<file path="config.mk">
export PLATFORM = asap7
export DESIGN_NAME = lcd_show_char_flat
export DESIGN_NICKNAME = d
export VERILOG_FILES = /design/src/rtl/lcd_show_char_if.sv /design/src/rtl/lcd_show_char.sv /design/src/flat_wrapper.sv
export SDC_FILE = /design/constraint.sdc
export NUM_CORES = 1
export LEC_CHECK = 0
export ABC_AREA = 1
export BUFFER_PORTS_ARGS = -buffer_cell BUFx2_ASAP7_75t_R
export CAP_MARGIN = 20
export CORE_ASPECT_RATIO = 0.7
export CORE_MARGIN = 1
export CORE_UTILIZATION = 48
export CORNER = TC
export DETAILED_ROUTE_END_ITERATION = 10
export GPL_ROUTABILITY_DRIVEN = 0
export GPL_TIMING_DRIVEN = 0
export PLACE_DENSITY = 0.74
export SLEW_MARGIN = 40
export SYNTH_ARGS = -nofsm -noshare
export SYNTH_HDL_FRONTEND = slang
export SYNTH_SLANG_ARGS = --single-unit
export TNS_END_PERCENT = 20
</file>
<file path="constraint.sdc">
# times in ps, capacitances in fF
create_clock -name sys_clk -period 320 [get_ports sys_clk]
set_input_delay 32 -clock sys_clk [delete_from_list [all_inputs] [get_ports sys_clk]]
set_output_delay 32 -clock sys_clk [all_outputs]
set_load 0.5 [all_outputs]
</file>
<file path="src/rtl/lcd_show_char_if.sv">
// rtl/lcd_show_char_if.sv - pixel write bus between the glyph renderer and the LCD write engine
interface lcd_show_char_if;
  logic        wr_req;
  logic        wr_ready;
  logic [8:0]  wr_x;
  logic [8:0]  wr_y;
  logic [15:0] wr_color;

  modport master (output wr_req, wr_x, wr_y, wr_color, input wr_ready);
  modport slave  (input wr_req, wr_x, wr_y, wr_color, output wr_ready);
endinterface

</file>
<file path="src/rtl/lcd_show_char.sv">
// rtl/lcd_show_char.sv - renders CHAR_NUM glyphs from the font ROM as RGB565 pixel writes
module lcd_show_char #(
  parameter int unsigned CHAR_NUM    = 66,
  parameter logic [15:0] FG_COLOR    = 16'hFFFF,
  parameter logic [15:0] BG_COLOR    = 16'h0000,
  parameter int unsigned FONT12_BASE = 1520,
  parameter int unsigned GAP_CYCLES  = 2
) (
  input  logic            sys_clk,
  input  logic            sys_rst,
  input  logic            show_char_flag,
  input  logic            en_size,
  input  logic [6:0]      ascii_num,
  input  logic [8:0]      start_x,
  input  logic [8:0]      start_y,
  output logic [10:0]     rom_addr,
  input  logic [7:0]      rom_data,
  lcd_show_char_if.master wr,
  output logic            show_char_done,
  output logic            busy
);

  localparam int CW = $clog2(CHAR_NUM + 1);
  localparam int GW = (GAP_CYCLES > 1) ? $clog2(GAP_CYCLES) : 1;

  typedef enum logic [2:0] {
    S_IDLE, S_LATCH, S_FETCH, S_ROMWAIT, S_PIXEL, S_DONE, S_GAP
  } state_t;

  state_t      state_q, state_d;
  logic        busy_q, busy_d;
  logic [6:0]  ascii_q, ascii_d;
  logic [8:0]  x0_q, x0_d;
  logic [8:0]  y0_q, y0_d;
  logic        size_q, size_d;
  logic [3:0]  last_row_q, last_row_d;
  logic [2:0]  last_col_q, last_col_d;
  logic [3:0]  row_q, row_d;
  logic [2:0]  col_q, col_d;
  logic [7:0]  shreg_q, shreg_d;
  logic [10:0] rom_addr_q, rom_addr_d;
  logic [CW-1:0] glyph_q, glyph_d;
  logic [GW-1:0] gap_q, gap_d;

  // Word address of one glyph row; the 6x12 table sits above the 8x16 one.
  function automatic logic [10:0] font_addr(input logic size, input logic [6:0] code,
                                            input logic [3:0] row);
    logic [11:0] a;
    if (size) a = {1'b0, code, 4'b0000} + {8'd0, row};
    else      a = 12'(FONT12_BASE) + 12'(code) * 12'd12 + {8'd0, row};
    return a[10:0];
  endfunction

  always_comb begin
    state_d        = state_q;
    busy_d         = busy_q;
    ascii_d        = ascii_q;
    x0_d           = x0_q;
    y0_d           = y0_q;
    size_d         = size_q;
    last_row_d     = last_row_q;
    last_col_d     = last_col_q;
    row_d          = row_q;
    col_d          = col_q;
    shreg_d        = shreg_q;
    rom_addr_d     = rom_addr_q;
    glyph_d        = glyph_q;
    gap_d          = gap_q;
    show_char_done = 1'b0;
    wr.wr_req      = 1'b0;
    wr.wr_x        = 9'd0;
    wr.wr_y        = 9'd0;
    wr.wr_color    = 16'd0;

    case (state_q)
      S_IDLE: begin
        if (show_char_flag) begin
          state_d = S_LATCH;
          busy_d  = 1'b1;
        end
      end
      S_LATCH: begin
        ascii_d    = ascii_num;
        x0_d       = start_x;
        y0_d       = start_y;
        size_d     = en_size;
        last_row_d = en_size ? 4'd15 : 4'd11;
        last_col_d = en_size ? 3'd7 : 3'd5;
        row_d      = 4'd0;
        col_d      = 3'd0;
        rom_addr_d = font_addr(en_size, ascii_num, 4'd0);
        state_d    = S_FETCH;
      end
      S_FETCH: begin
        state_d = S_ROMWAIT;
      end
      S_ROMWAIT: begin
        // Codes past '~' have no glyph in the table; draw them blank.
        shreg_d = (ascii_q > 7'd94) ? 8'h00 : rom_data;
        state_d = S_PIXEL;
      end
      S_PIXEL: begin
        wr.wr_req   = 1'b1;
        wr.wr_x     = x0_q + {6'd0, col_q};
        wr.wr_y     = y0_q + {5'd0, row_q};
        wr.wr_color = shreg_q[7] ? FG_COLOR : BG_COLOR;
        if (wr.wr_ready) begin
          if (col_q != last_col_q) begin
            col_d   = col_q + 3'd1;
            shreg_d = {shreg_q[6:0], 1'b0};
          end else begin
            col_d = 3'd0;
            if (row_q != last_row_q) begin
              row_d      = row_q + 4'd1;
              rom_addr_d = font_addr(size_q, ascii_q, row_q + 4'd1);
              state_d    = S_FETCH;
            end else begin
              state_d = S_DONE;
            end
          end
        end
      end
      S_DONE: begin
        show_char_done = 1'b1;
        glyph_d        = glyph_q + CW'(1);
        gap_d          = '0;
        state_d        = S_GAP;
      end
      S_GAP: begin
        // Upstream needs these cycles to present the next code and position.
        if (gap_q == GW'(GAP_CYCLES - 1)) begin
          if (glyph_q == CW'(CHAR_NUM)) begin
            glyph_d = '0;
            busy_d  = 1'b0;
            state_d = S_IDLE;
          end else begin
            state_d = S_LATCH;
          end
        end else begin
          gap_d = gap_q + GW'(1);
        end
      end
      default: begin
        state_d = S_IDLE;
      end
    endcase
  end

  always_ff @(posedge sys_clk) begin
    if (sys_rst) begin
      state_q    <= S_IDLE;
      busy_q     <= 1'b0;
      ascii_q    <= 7'd0;
      x0_q       <= 9'd0;
      y0_q       <= 9'd0;
      size_q     <= 1'b0;
      last_row_q <= 4'd0;
      last_col_q <= 3'd0;
      row_q      <= 4'd0;
      col_q      <= 3'd0;
      shreg_q    <= 8'd0;
      rom_addr_q <= 11'd0;
      glyph_q    <= '0;
      gap_q      <= '0;
    end else begin
      state_q    <= state_d;
      busy_q     <= busy_d;
      ascii_q    <= ascii_d;
      x0_q       <= x0_d;
      y0_q       <= y0_d;
      size_q     <= size_d;
      last_row_q <= last_row_d;
      last_col_q <= last_col_d;
      row_q      <= row_d;
      col_q      <= col_d;
      shreg_q    <= shreg_d;
      rom_addr_q <= rom_addr_d;
      glyph_q    <= glyph_d;
      gap_q      <= gap_d;
    end
  end

  assign rom_addr = rom_addr_q;
  assign busy     = busy_q;

endmodule

</file>
<file path="src/flat_wrapper.sv">
// flat-port wrapper written by rule: the top's interface ports become plain ports
module lcd_show_char_flat 
#(
  parameter int unsigned CHAR_NUM    = 66,
  parameter logic [15:0] FG_COLOR    = 16'hFFFF,
  parameter logic [15:0] BG_COLOR    = 16'h0000,
  parameter int unsigned FONT12_BASE = 1520,
  parameter int unsigned GAP_CYCLES  = 2
)
  (sys_clk, sys_rst, show_char_flag, en_size, ascii_num, start_x, start_y, rom_addr, rom_data, show_char_done, busy, wr_wr_req, wr_wr_x, wr_wr_y, wr_wr_color, wr_wr_ready);
  lcd_show_char_if wr_i ();
  input  logic sys_clk;
  input  logic sys_rst;
  input  logic show_char_flag;
  input  logic en_size;
  input  logic [6:0] ascii_num;
  input  logic [8:0] start_x;
  input  logic [8:0] start_y;
  output logic [10:0] rom_addr;
  input  logic [7:0] rom_data;
  output logic show_char_done;
  output logic busy;
  output wire logic [$bits(wr_i.wr_req)-1:0] wr_wr_req;
  output wire logic [$bits(wr_i.wr_x)-1:0] wr_wr_x;
  output wire logic [$bits(wr_i.wr_y)-1:0] wr_wr_y;
  output wire logic [$bits(wr_i.wr_color)-1:0] wr_wr_color;
  input wire logic [$bits(wr_i.wr_ready)-1:0] wr_wr_ready;
  assign wr_wr_req = wr_i.wr_req;
  assign wr_wr_x = wr_i.wr_x;
  assign wr_wr_y = wr_i.wr_y;
  assign wr_wr_color = wr_i.wr_color;
  assign wr_i.wr_ready = wr_wr_ready;
  lcd_show_char #(.CHAR_NUM(CHAR_NUM), .FG_COLOR(FG_COLOR), .BG_COLOR(BG_COLOR), .FONT12_BASE(FONT12_BASE), .GAP_CYCLES(GAP_CYCLES)) u_core (.sys_clk(sys_clk), .sys_rst(sys_rst), .show_char_flag(show_char_flag), .en_size(en_size), .ascii_num(ascii_num), .start_x(start_x), .start_y(start_y), .rom_addr(rom_addr), .rom_data(rom_data), .wr(wr_i), .show_char_done(show_char_done), .busy(busy));
endmodule
</file>
# After elaboration in Yosys (flattened, before gate mapping)
# Cells that the tools add are included.
# Widths: inputs -> output; s select.
# word_totals
ff_bits	71
inputBits	38
output_inout_bits	48
elab_cells	95
# classes
addsub	10
mul	2
n_lt_le_gt_ge	1
n_eq_ne	16
n_mux	41
n_reduce_logical	11
# op_table
operator	n
$mux 11	5
$mux 16	2
$mux 3	8
$mux 8	3
$add 11x11->11 const A	2
$add 11x4->11	2
$pmux 11 s2	1
$pmux 3 s7	1
$mul 7x2->9 const B	2
$mux 9	2
$pmux 8 s2	1
$mux 7	2
$pmux 7 s2	1
$mux 4	3
$reduce_and 4->1	3
$add 9x3->9	1
$add 9x4->9	1
$eq 3x3->1 const B	3
$ne 2x1->1 const B	4
$pmux 4 s2	1
$reduce_bool 2->1	4
$add 7x1->7 const B	1
$eq 7x7->1 const B	1
$gt 7x7->1 const B	1
15 further kinds	26

# Logic depth before layout (Yosys ltp)
# Gate-level depths: netlist of run 1.
# depth
word_depth	8
mapped_depth	13
depth_no_buf	13

# Least setup slack after synthesis of run 1
# OpenSTA, ideal clock, no wires.
# synth_timing
path_kind	reg2reg
startpoint	reg, netlist name u_core.rom_addr[1]
endpoint	reg u_core.rom_addr_q[8] (netlist: u_core.rom_addr[8])
setup_time_ps	20.6
arrival_ps	340.6
required_ps	299.4
path_slack_ps	-41.1
path_stages_with_launch	12
n_path_buf	0
synth_period_minus_slack_ps	361.1
cell_sequence	DFFHQNx1 -> NOR2x1 -> XOR2x2 -> AND2x2 -> FAx1 -> OAI21x1 -> NOR2x2 -> NAND2x2 -> NOR2x2 -> XOR2x2 -> AO21x1 -> AOI21x1
# synth_rtl
element	line	rtl
end signal, assigned	lcd_show_char.sv:177	rom_addr_q <= rom_addr_d;
end, declared	lcd_show_char.sv:41	logic [10:0] rom_addr_q, rom_addr_d;

==> results of run 1 <==
## cell usage after synthesis, types with 10 or more instances
| cell type | instances |
|---|---|
| XOR2x2 | 18 |
| OA21x2 | 92 |
| AO21x1 | 35 |
| BUFx2 | 35 |
| OA211x2 | 10 |
| AND3x1 | 35 |
| OAI21x1 | 14 |
| NOR2x1 | 32 |
| AND2x2 | 13 |
| AOI21x1 | 23 |
| DFFHQNx1 | 63 |
| NAND2x1 | 33 |
| INVx1 | 82 |
## cell usage in the layout (no fill, tap or decap), drive strengths merged
cell / count
AND2: 13
AND3: 39
AND4: 3
AO21: 38
AO22: 8
AO32: 2
AOI21: 23
AOI211: 1
AOI22: 1
BUF: 188
DFFHQN: 63
FA: 6
INV: 94
NAND2: 41
NAND3: 2
NOR2: 40
NOR3: 1
OA21: 92
OA211: 10
OA22: 2
OAI21: 14
OR2: 1
OR3: 8
OR4: 3
XNOR2: 8
XOR2: 19
## per-stage QoR
step	instance area, sq um	hold WS [ps]	power, mW
after global placement	75.1	57.5	1.31
after global routing	82.1	0.194	1.63
final	82.1	3.15	1.57
after detailed placement	75.1	57.2	1.32
after CTS	80.9	0.196	1.55
after floorplan	66.9	37.8	1.19
## worst reg2reg max path, stage delays in order (launching register included)
cell and delay (ps):
DFFHQNx2 68, BUFx3 25, BUFx6f 18, NOR2x2 15, XOR2x2 32, AND2x4 21
FAx1 31, OAI21x1 27, NOR2x2 23, NAND2x2 16, NOR2x2 19, XOR2x2 29
AO21x1 23, AOI21x1 11
## state kept, by name, indices dropped and copies added (netlist names)
| name | flops |
|---|---|
| u_core.rom_addr | 11 |
| u_core.x0_q | 9 |
| u_core.y0_q | 9 |
| u_core.shreg_q | 8 |
| u_core.ascii_q | 7 |
| u_core.glyph_q | 7 |
| u_core.col_q | 3 |
| u_core.state_q | 3 |
| u_core.last_col_q | 2 |
| u_core.row_q | 2 |
| u_core.busy | 1 |
| u_core.gap_q | 1 |
## worst max path at each step
| stage | end | slack, ps | cells past startpoint |
|---|---|---|---|
| 2_1_floorplan | u_core.rom_addr[8]$_SDFFE_PP0P_ | -24 | 11 |
| 3_3_place_gp | wr_wr_y[8] | -53 | 12 |
| 3_5_place_dp | wr_wr_y[8] | -54 | 12 |
| 4_1_cts | wr_wr_y[8] | -86 | 12 |
| 5_1_grt | wr_wr_y[8] | -100 | 12 |
| 6_report | wr_wr_y[7] | -87 | 12 |
## repair_timing
item	CTS	global route
setup buffers	18	9
hold buffers	20	2
gates cloned	1	0
hold endpoints to repair	20	2
setup endpoints to repair	40	41
pin swaps	18	17
resized for setup	31	20
## metal layers
metal  GRT usage (%)  vias up
M1                 -     2134
M5              2.04        0
M7                 0        -
M6                 0        0
M4              3.82       40
M3              17.3      353
M2              23.9     2878
## kinds of logic after synthesis
| family | share of synthesized area, % |
|---|---|
| flip-flops | 27.5 |
| XOR/XNOR | 6.53 |
| adder cells (fa/ha/maj) | 1.83 |
| AO/OA/AOI/OAI | 30.1 |
| AND/OR/NAND/NOR | 22.0 |
| buffers and inverters | 12.0 |
## layout make-up
cell class	instances	area [sq um]
fill	722	54.4
multi-input combinational	375	41.0
sequential	63	18.4
timing repair buffer	130	10.3
inverter	94	4.59
buffer	42	3.94
tap	72	2.10
clock buffer	16	1.74
## power breakdown
part           switching [mW]  total [mW]  internal (mW)
logic                   0.483       0.957          0.474
registers              0.0583       0.437          0.378
clock network          0.0809       0.175         0.0942
==> metrics.yaml, run 1 <==
route.detailed.wl_per_inst_um: 1.86
vias: 5405
dieHeight_um: 11.9
period_share_pct: 127
cellLeakagePower_nw: 84.9
totalWireLength_um: 1470
design.core.area_sq_um: 136
finalSetupTns_ps: -1016
wl_m4_um: 195
yosysSeqAreaShare_pct: 27.5
antennaDiodeCount: 0
gr-total-overflow: 0
dp.cells: 728
htree_levels: 3
yosysTopAreaCell: "DFFHQNx1"
status: "finished, violations left"
slew_viol_final: 0
drt-vias-per-instance: 6.82
cp.arrival_ps: 375
die_area_sq_um: 191
synth.distinct_cells: 40
p_per_area_mw_per_mm2: 19100
start_util_pct: 48.9
timing.fmax_mhz: 2460
io_buffers: 83
min_path_type: "in2reg"
violations: "setup timing"
rsz0062_at_grt: "true"
worst_pin_slew_ps: 84.7
ys_seq_elements: 63
slew-limit-headroom_pct: 73.5
drc: 0
synthesis.area_sq_um: 66.8
worst_ep_required_time_ps: 288
critical_path.reg2reg.startpoint: "u_core.rom_addr[0]$_SDFFE_PP0P_"
yosys_most_used_dff: "DFFHQNx1"
async_flop_share_pct: 0
critPathBufInv: 5
grt_use_total_pct: 9.64
grt_pass1_wl_um: 2370
fin_skew_ps: 4.61
setup.worst_path.start_class: "flop"
hold_depth: 3
reg2reg_slack_ps: -52
synth.avg_cell_area_sq_um: 0.117
path_cells: "NOR2x1 > INVx2 > OA21x2 > OA22x2 > FAx1 > INVx1 > NOR2x1 > AND3x1 > INVx1 > BUFx3 > OA21x2 > BUFx3"
first_pass_iters: 3
hold_viol: 0
clock_latency_ps: 62
synth_warnings: 1
worstSetupPathType: "reg2out"
synth_cells: 573
setup_viol: 21
yosys-top-cells-area: "DFFHQNx1 28%, OA21x2 14%, INVx1 5.4%, AND3x1 4.6%, AO21x1 4.6%"
cts_tree: "done"
first_iter_violations: 98
hpwlAfterDp_um: 1110
fin_util_pct: 60.1
slowest_stage: "DFFHQNx2"
nNetsFinal: 759
wl_m2_um: 625
pin_count: 86
routed.top_layer: "M5"
dpl_worst_slack_ps: -54.0
first_global_vias: 5011
post-route-min-period_ps: 407
ir_drop_uv: 4930
path_delay_family: "buffers and inverters"
rr_worst_depth: 13
clkTransAtPathRegs_ps: 20
min_to: "u_core.shreg_q[0]$_SDFFE_PP0P_"
r2r-end: "u_core.rom_addr[8]$_SDFFE_PP0P_"
end_kind: "output pin"
min_from: "rom_data[0]"
syn_nets: 617
drive_gt1_share_pct: 53.1
postLayoutSetupSlackWorst_ps: -87.2
slowest_delay_ps: 68
std_cell_rows: 36
worstSetupStartpoint: "u_core.rom_addr[0]$_SDFFE_PP0P_"
drv_cap: 0
grt_start_max_net_pins: 12
die_w_um: 16.1
clock_sinks: 63
cts_buffers: 9
ant_nets: 0
cts-root-buf: "BUFx4"
wl_m3_um: 623
critPathMaxFanout: 3
cts_buffer_depth: 2
stdcell_count: 792
synth_top_area_share_pct: 27.5
area_growth_pct: 22.9
No activity file was read; power rests on OpenSTA's default activity.
==> run 2, diff against run 1 <==
Settings changed: RECOVER_POWER from default to 25.
==> metrics.yaml, run 2 (same netlist as run 1, synthesis figures left out) <==
grt_use_total_pct: 9.64
worst_pin_slew_ps: 85.6
io_buffers: 83
slew_viol_final: 0
drc: 0
std_cell_rows: 36
design.core.area_sq_um: 136
slowest_delay_ps: 69
drive_gt1_share_pct: 52.8
dieHeight_um: 11.9
r2r-end: "u_core.rom_addr[9]$_SDFFE_PP0P_"
cts_buffers: 9
fin_area_sq_um: 81.9
cellLeakagePower_nw: 84.3
drv_cap: 0
antennaDiodeCount: 0
first_iter_violations: 87
p_per_area_mw_per_mm2: 19100
drt-vias-per-instance: 6.77
cts_buffer_depth: 2
rr_worst_depth: 14
postLayoutSetupSlackWorst_ps: -87.5
hold_viol: 0
route.detailed.wl_per_inst_um: 1.86
slowest_stage: "DFFHQNx2"
reg2reg_slack_ps: -58
min_path_type: "in2reg"
die_area_sq_um: 191
seq_area_sq_um: 18.4
critical_path.reg2reg.startpoint: "u_core.rom_addr[1]$_SDFFE_PP0P_"
rsz0062_at_grt: "true"
area_growth_pct: 22.6
first_global_vias: 5011
largest_reg_flops: 11
gr-total-overflow: 0
clkTransAtPathRegs_ps: 20
end_kind: "output pin"
cp.arrival_ps: 376
setup_viol: 24
cts-root-buf: "BUFx4"
multi_input_area_sq_um: 41.0
grt_start_max_net_pins: 12
layout_commonest_cell: "BUFx2"
slew-limit-headroom_pct: 73.3
fillCellCount: 728
hpwlAfterDp_um: 1110
worstSetupPathType: "reg2out"
min_from: "rom_data[0]"
dpl_cell_area_sq_um: 75.1
path_cells: "NOR2x1 > INVx2 > OA21x2 > OA22x2 > FAx1 > INVx1 > NOR2x1 > AND3x1 > INVx1 > BUFx3 > OA21x2 > BUFx3"
nNetsFinal: 759
final_cell_mix: "127 x BUFx2, 92 x OA21x2, 77 x INVx1, 59 x DFFHQNx1, 39 x BUFx3"
totalWireLength_um: 1470
status: "finished, violations left"
violations: "setup timing"
critPathMaxFanout: 3
clock_latency_ps: 62
ant_nets: 0
ir_drop_uv: 4920
htree_levels: 3
pin_count: 86
post-route-min-period_ps: 408
worstSetupStartpoint: "u_core.rom_addr[0]$_SDFFE_PP0P_"
endpoint: "wr_wr_y[7]"
vias: 5363
setup.worst_path.start_class: "flop"
die_w_um: 16.1
start_util_pct: 48.9
timing.fmax_mhz: 2450
first_pass_iters: 3
cts_tree: "done"
fin_util_pct: 60.0
period_share_pct: 127
grt_pass1_wl_um: 2370
worst_ep_required_time_ps: 288
fin_skew_ps: 4.62
total_power_mw: 1.56
clock_sinks: 63
run 2: changes by cell type in the layout (fill, tap and decap cells not counted):
cell	previous run	this run
AO21x1	35	36
AO21x2	3	2
BUFx2	124	127
BUFx3	40	39
BUFx6f	10	8
INVx1	76	77
INVx2	11	10
run 2: per-stage QoR:
step                      setup TNS (ps)  hold slack [ps]  setup slack, ps  cells
final                              -1054             3.17            -87.5    792
after global routing               -1454            0.194             -100    792
after CTS                           -968            0.196            -86.0    783
after detailed placement            -618             57.2            -54.0    728
after global placement              -490             57.5            -52.5    728
after floorplan                    -97.8             37.8            -24.1    573
run 2: worst min-delay path by stage:
| stage | to | slack (ps) | depth (start not counted) |
|---|---|---|---|
| 2_1_floorplan | u_core.shreg_q[7]$_SDFFE_PP0P_ | 38 | 2 |
| 3_5_place_dp | u_core.shreg_q[7]$_SDFFE_PP0P_ | 57 | 3 |
| 6_report | u_core.shreg_q[0]$_SDFFE_PP0P_ | 3 | 3 |
| 4_1_cts | u_core.y0_q[2]$_SDFFE_PP0P_ | 0.2 | 2 |
| 5_1_grt | u_core.shreg_q[0]$_SDFFE_PP0P_ | 0.2 | 3 |
| 3_3_place_gp | u_core.shreg_q[7]$_SDFFE_PP0P_ | 58 | 3 |
run 2: per-layer routing:
metal  wire length, um  vias up  track usage (%)  share of wire (%)
M5                  29        0             2.04                2.0
M4                 193       40             3.82                 13
M6                   0        0                0                  0
M1                   -     2134                -                  -
M2                 627     2841             23.9                 43
M7                   0        -                0                  0
M3                 621      348             17.3                 42
run 2: final cells by class:
class,instances,area share (%)
multi-input combinational,375,50.0
sequential,63,22.5
timing repair buffer,130,12.5
inverter,94,5.59
buffer,42,4.72
tap,72,2.56
clock buffer,16,2.12
run 2: power breakdown:
group | switching, mW | internal (mW) | total (mW)
sequential | 0.0577 | 0.378 | 0.436
clock | 0.0811 | 0.0942 | 0.175
combinational | 0.483 | 0.469 | 0.952
total | 0.622 | 0.941 | 1.56
run 2: critical path: cells and delay by family (launching register included):
family          cells  cell delay [ps]
buf+inv             5               83
flops               1               69
simple gates        3               67
fa+ha+maj           1               26
compound gates      3               68
run 2: repair_timing:
action | 4_1_cts | 5_1_grt
pin swaps | 18 | 17
endpoints found under the hold margin | 20 | 2
gates cloned | 1 | 0
gates resized for setup | 31 | 20
endpoints found under the setup margin | 40 | 41
hold buffers | 20 | 2
setup buffers | 18 | 9
==> run 3, diff against run 2 <==
Settings changed: CELL_PAD_IN_SITES_DETAIL_PLACEMENT from default to 1, CELL_PAD_IN_SITES_GLOBAL_PLACEMENT from default to 2, CORE_UTILIZATION 48 to 36, CTS_CLUSTER_SIZE from default to 40, PLACE_DENSITY 0.74 to default, PLACE_DENSITY_LB_ADDON from default to 0.1.
Clock period 320 ps to 420 ps, I/O delays scaled along.
==> metrics.yaml, run 3 (same netlist as run 1, synthesis figures left out) <==
worst_ep_required_time_ps: 378
area_growth_pct: 19.9
critPathMaxFanout: 7
first_iter_violations: 50
path_cells: "AO22x1 > OA22x2 > FAx1 > INVx1 > NOR2x1 > AND3x4 > INVx3 > OR3x1 > AND3x1 > BUFx2"
end_kind: "output pin"
seq_area_sq_um: 18.4
min_path_type: "in2reg"
first_pass_iters: 3
die_w_um: 18.3
cts_buffers: 9
rsz0062_at_grt: "true"
slew_viol_final: 0
timing.fmax_mhz: 2360
worst_pin_slew_ps: 89.0
final_cell_mix: "126 x BUFx2, 92 x OA21x2, 81 x INVx1, 62 x DFFHQNx1"
cts-root-buf: "BUFx4"
std_cell_rows: 41
worstSetupPathType: "reg2out"
drt-vias-per-instance: 6.55
fin_util_pct: 44.5
first_global_vias: 4950
pin_count: 86
status: "finished, violations left"
drc: 0
fillCellCount: 1245
design.core.area_sq_um: 180
nNetsFinal: 736
drv_cap: 0
p_per_area_mw_per_mm2: 15000
post-route-min-period_ps: 423
grt_pass1_wl_um: 2590
path_delay_family: "simple AND/OR/NAND/NOR gates"
grt_start_max_net_pins: 17
hold_viol: 0
slew-limit-headroom_pct: 72.2
gr-total-overflow: 0
route.detailed.wl_per_inst_um: 2.08
cts_buffer_depth: 2
htree_levels: 3
finalSetupTns_ps: -3.06
period_share_pct: 101
violations: "setup timing"
drive_gt1_share_pct: 49.9
dieHeight_um: 13.4
vias: 5101
postLayoutSetupSlackWorst_ps: -3.06
ant_nets: 0
fin_skew_ps: 3.42
critPathBufInv: 3
grt_use_total_pct: 8.32
cts_tree: "done"
slowest_stage: "DFFHQNx1"
clock_sinks: 63
totalWireLength_um: 1620
antennaDiodeCount: 0
setup_viol: 1
clkTransAtPathRegs_ps: 22
largest_reg_flops: 11
die_area_sq_um: 245
cellLeakagePower_nw: 79.8
slowest_delay_ps: 84
io_buffers: 83
layout_commonest_cell: "BUFx2"
cp.arrival_ps: 381
ir_drop_uv: 4860
clock_latency_ps: 63
dpl_worst_slack_ps: 27.7
hpwlAfterDp_um: 1280
start_util_pct: 37.1
multi_input_area_sq_um: 40.6
setup.worst_path.start_class: "flop"
run 3: cell types whose count changed in the layout (fill, tap and decap cells not counted), sizes merged:
cell and delta:
BUF -23, INV +1, NOR2 -1
run 3: cell type report:
class	instances	share of cell area, %
plain buffers	42	4.39
inverters	94	5.61
well taps	82	2.99
clock inverters	1	0.0910
repair buffers	108	10.1
clock buffers	15	3.15
flip-flops and latches	63	23.0
multi-input cells	374	50.7
run 3: what timing repair did:
action                                 4_1_cts  5_1_grt
gates resized for setup                     11        3
cloned                                       0        0
setup buffers                                9        3
hold buffers                                12        1
pin swaps                                    7        6
endpoints found under the hold margin       12        1
setup endpoints to repair                   22        6
run 3: routing by layer:
| layer | global-route usage (%) | up-vias | routed length (um) |
|---|---|---|---|
| M4 | 2.94 | 34 | 114 |
| M7 | 0 | - | 0 |
| M6 | 0 | 0 | 0 |
| M2 | 22.2 | 2800 | 819 |
| M3 | 13.8 | 180 | 650 |
| M1 | - | 2087 | - |
| M5 | 1.99 | 0 | 39 |
run 3: metrics by stage:
stage	cell area, sq um	hold WS, ps	instances	total power [mW]
2_1_floorplan	66.8	47.8	573	0.907
3_3_place_gp	75.2	66.0	738	1.01
3_5_place_dp	75.2	66.5	738	1.02
4_1_cts	79.8	1.69	775	1.21
5_1_grt	80.1	0.326	779	1.26
6_report	80.1	4.64	779	1.20
run 3: worst paths after layout:
check	startpoint	endpoint	slack (ps)	cells past startpoint
min	ascii_num[1]	u_core.ascii_q[1]$_SDFFE_PP0P_	5	2
max	u_core.rom_addr[1]$_SDFFE_PP0P_	wr_wr_y[8]	-3	10
min reg2reg	u_core.shreg_q[0]$_SDFFE_PP0P_	u_core.shreg_q[0]$_SDFFE_PP0P_	67	2
max reg2reg	u_core.rom_addr[1]$_SDFFE_PP0P_	u_core.rom_addr[6]$_SDFFE_PP0P_	31	12
run 3: power breakdown:
part | leakage [nW] | switching [mW] | internal, mW
registers | 14.1 | 0.0489 | 0.287
logic | 62.1 | 0.350 | 0.327
clock network | 3.64 | 0.0705 | 0.121
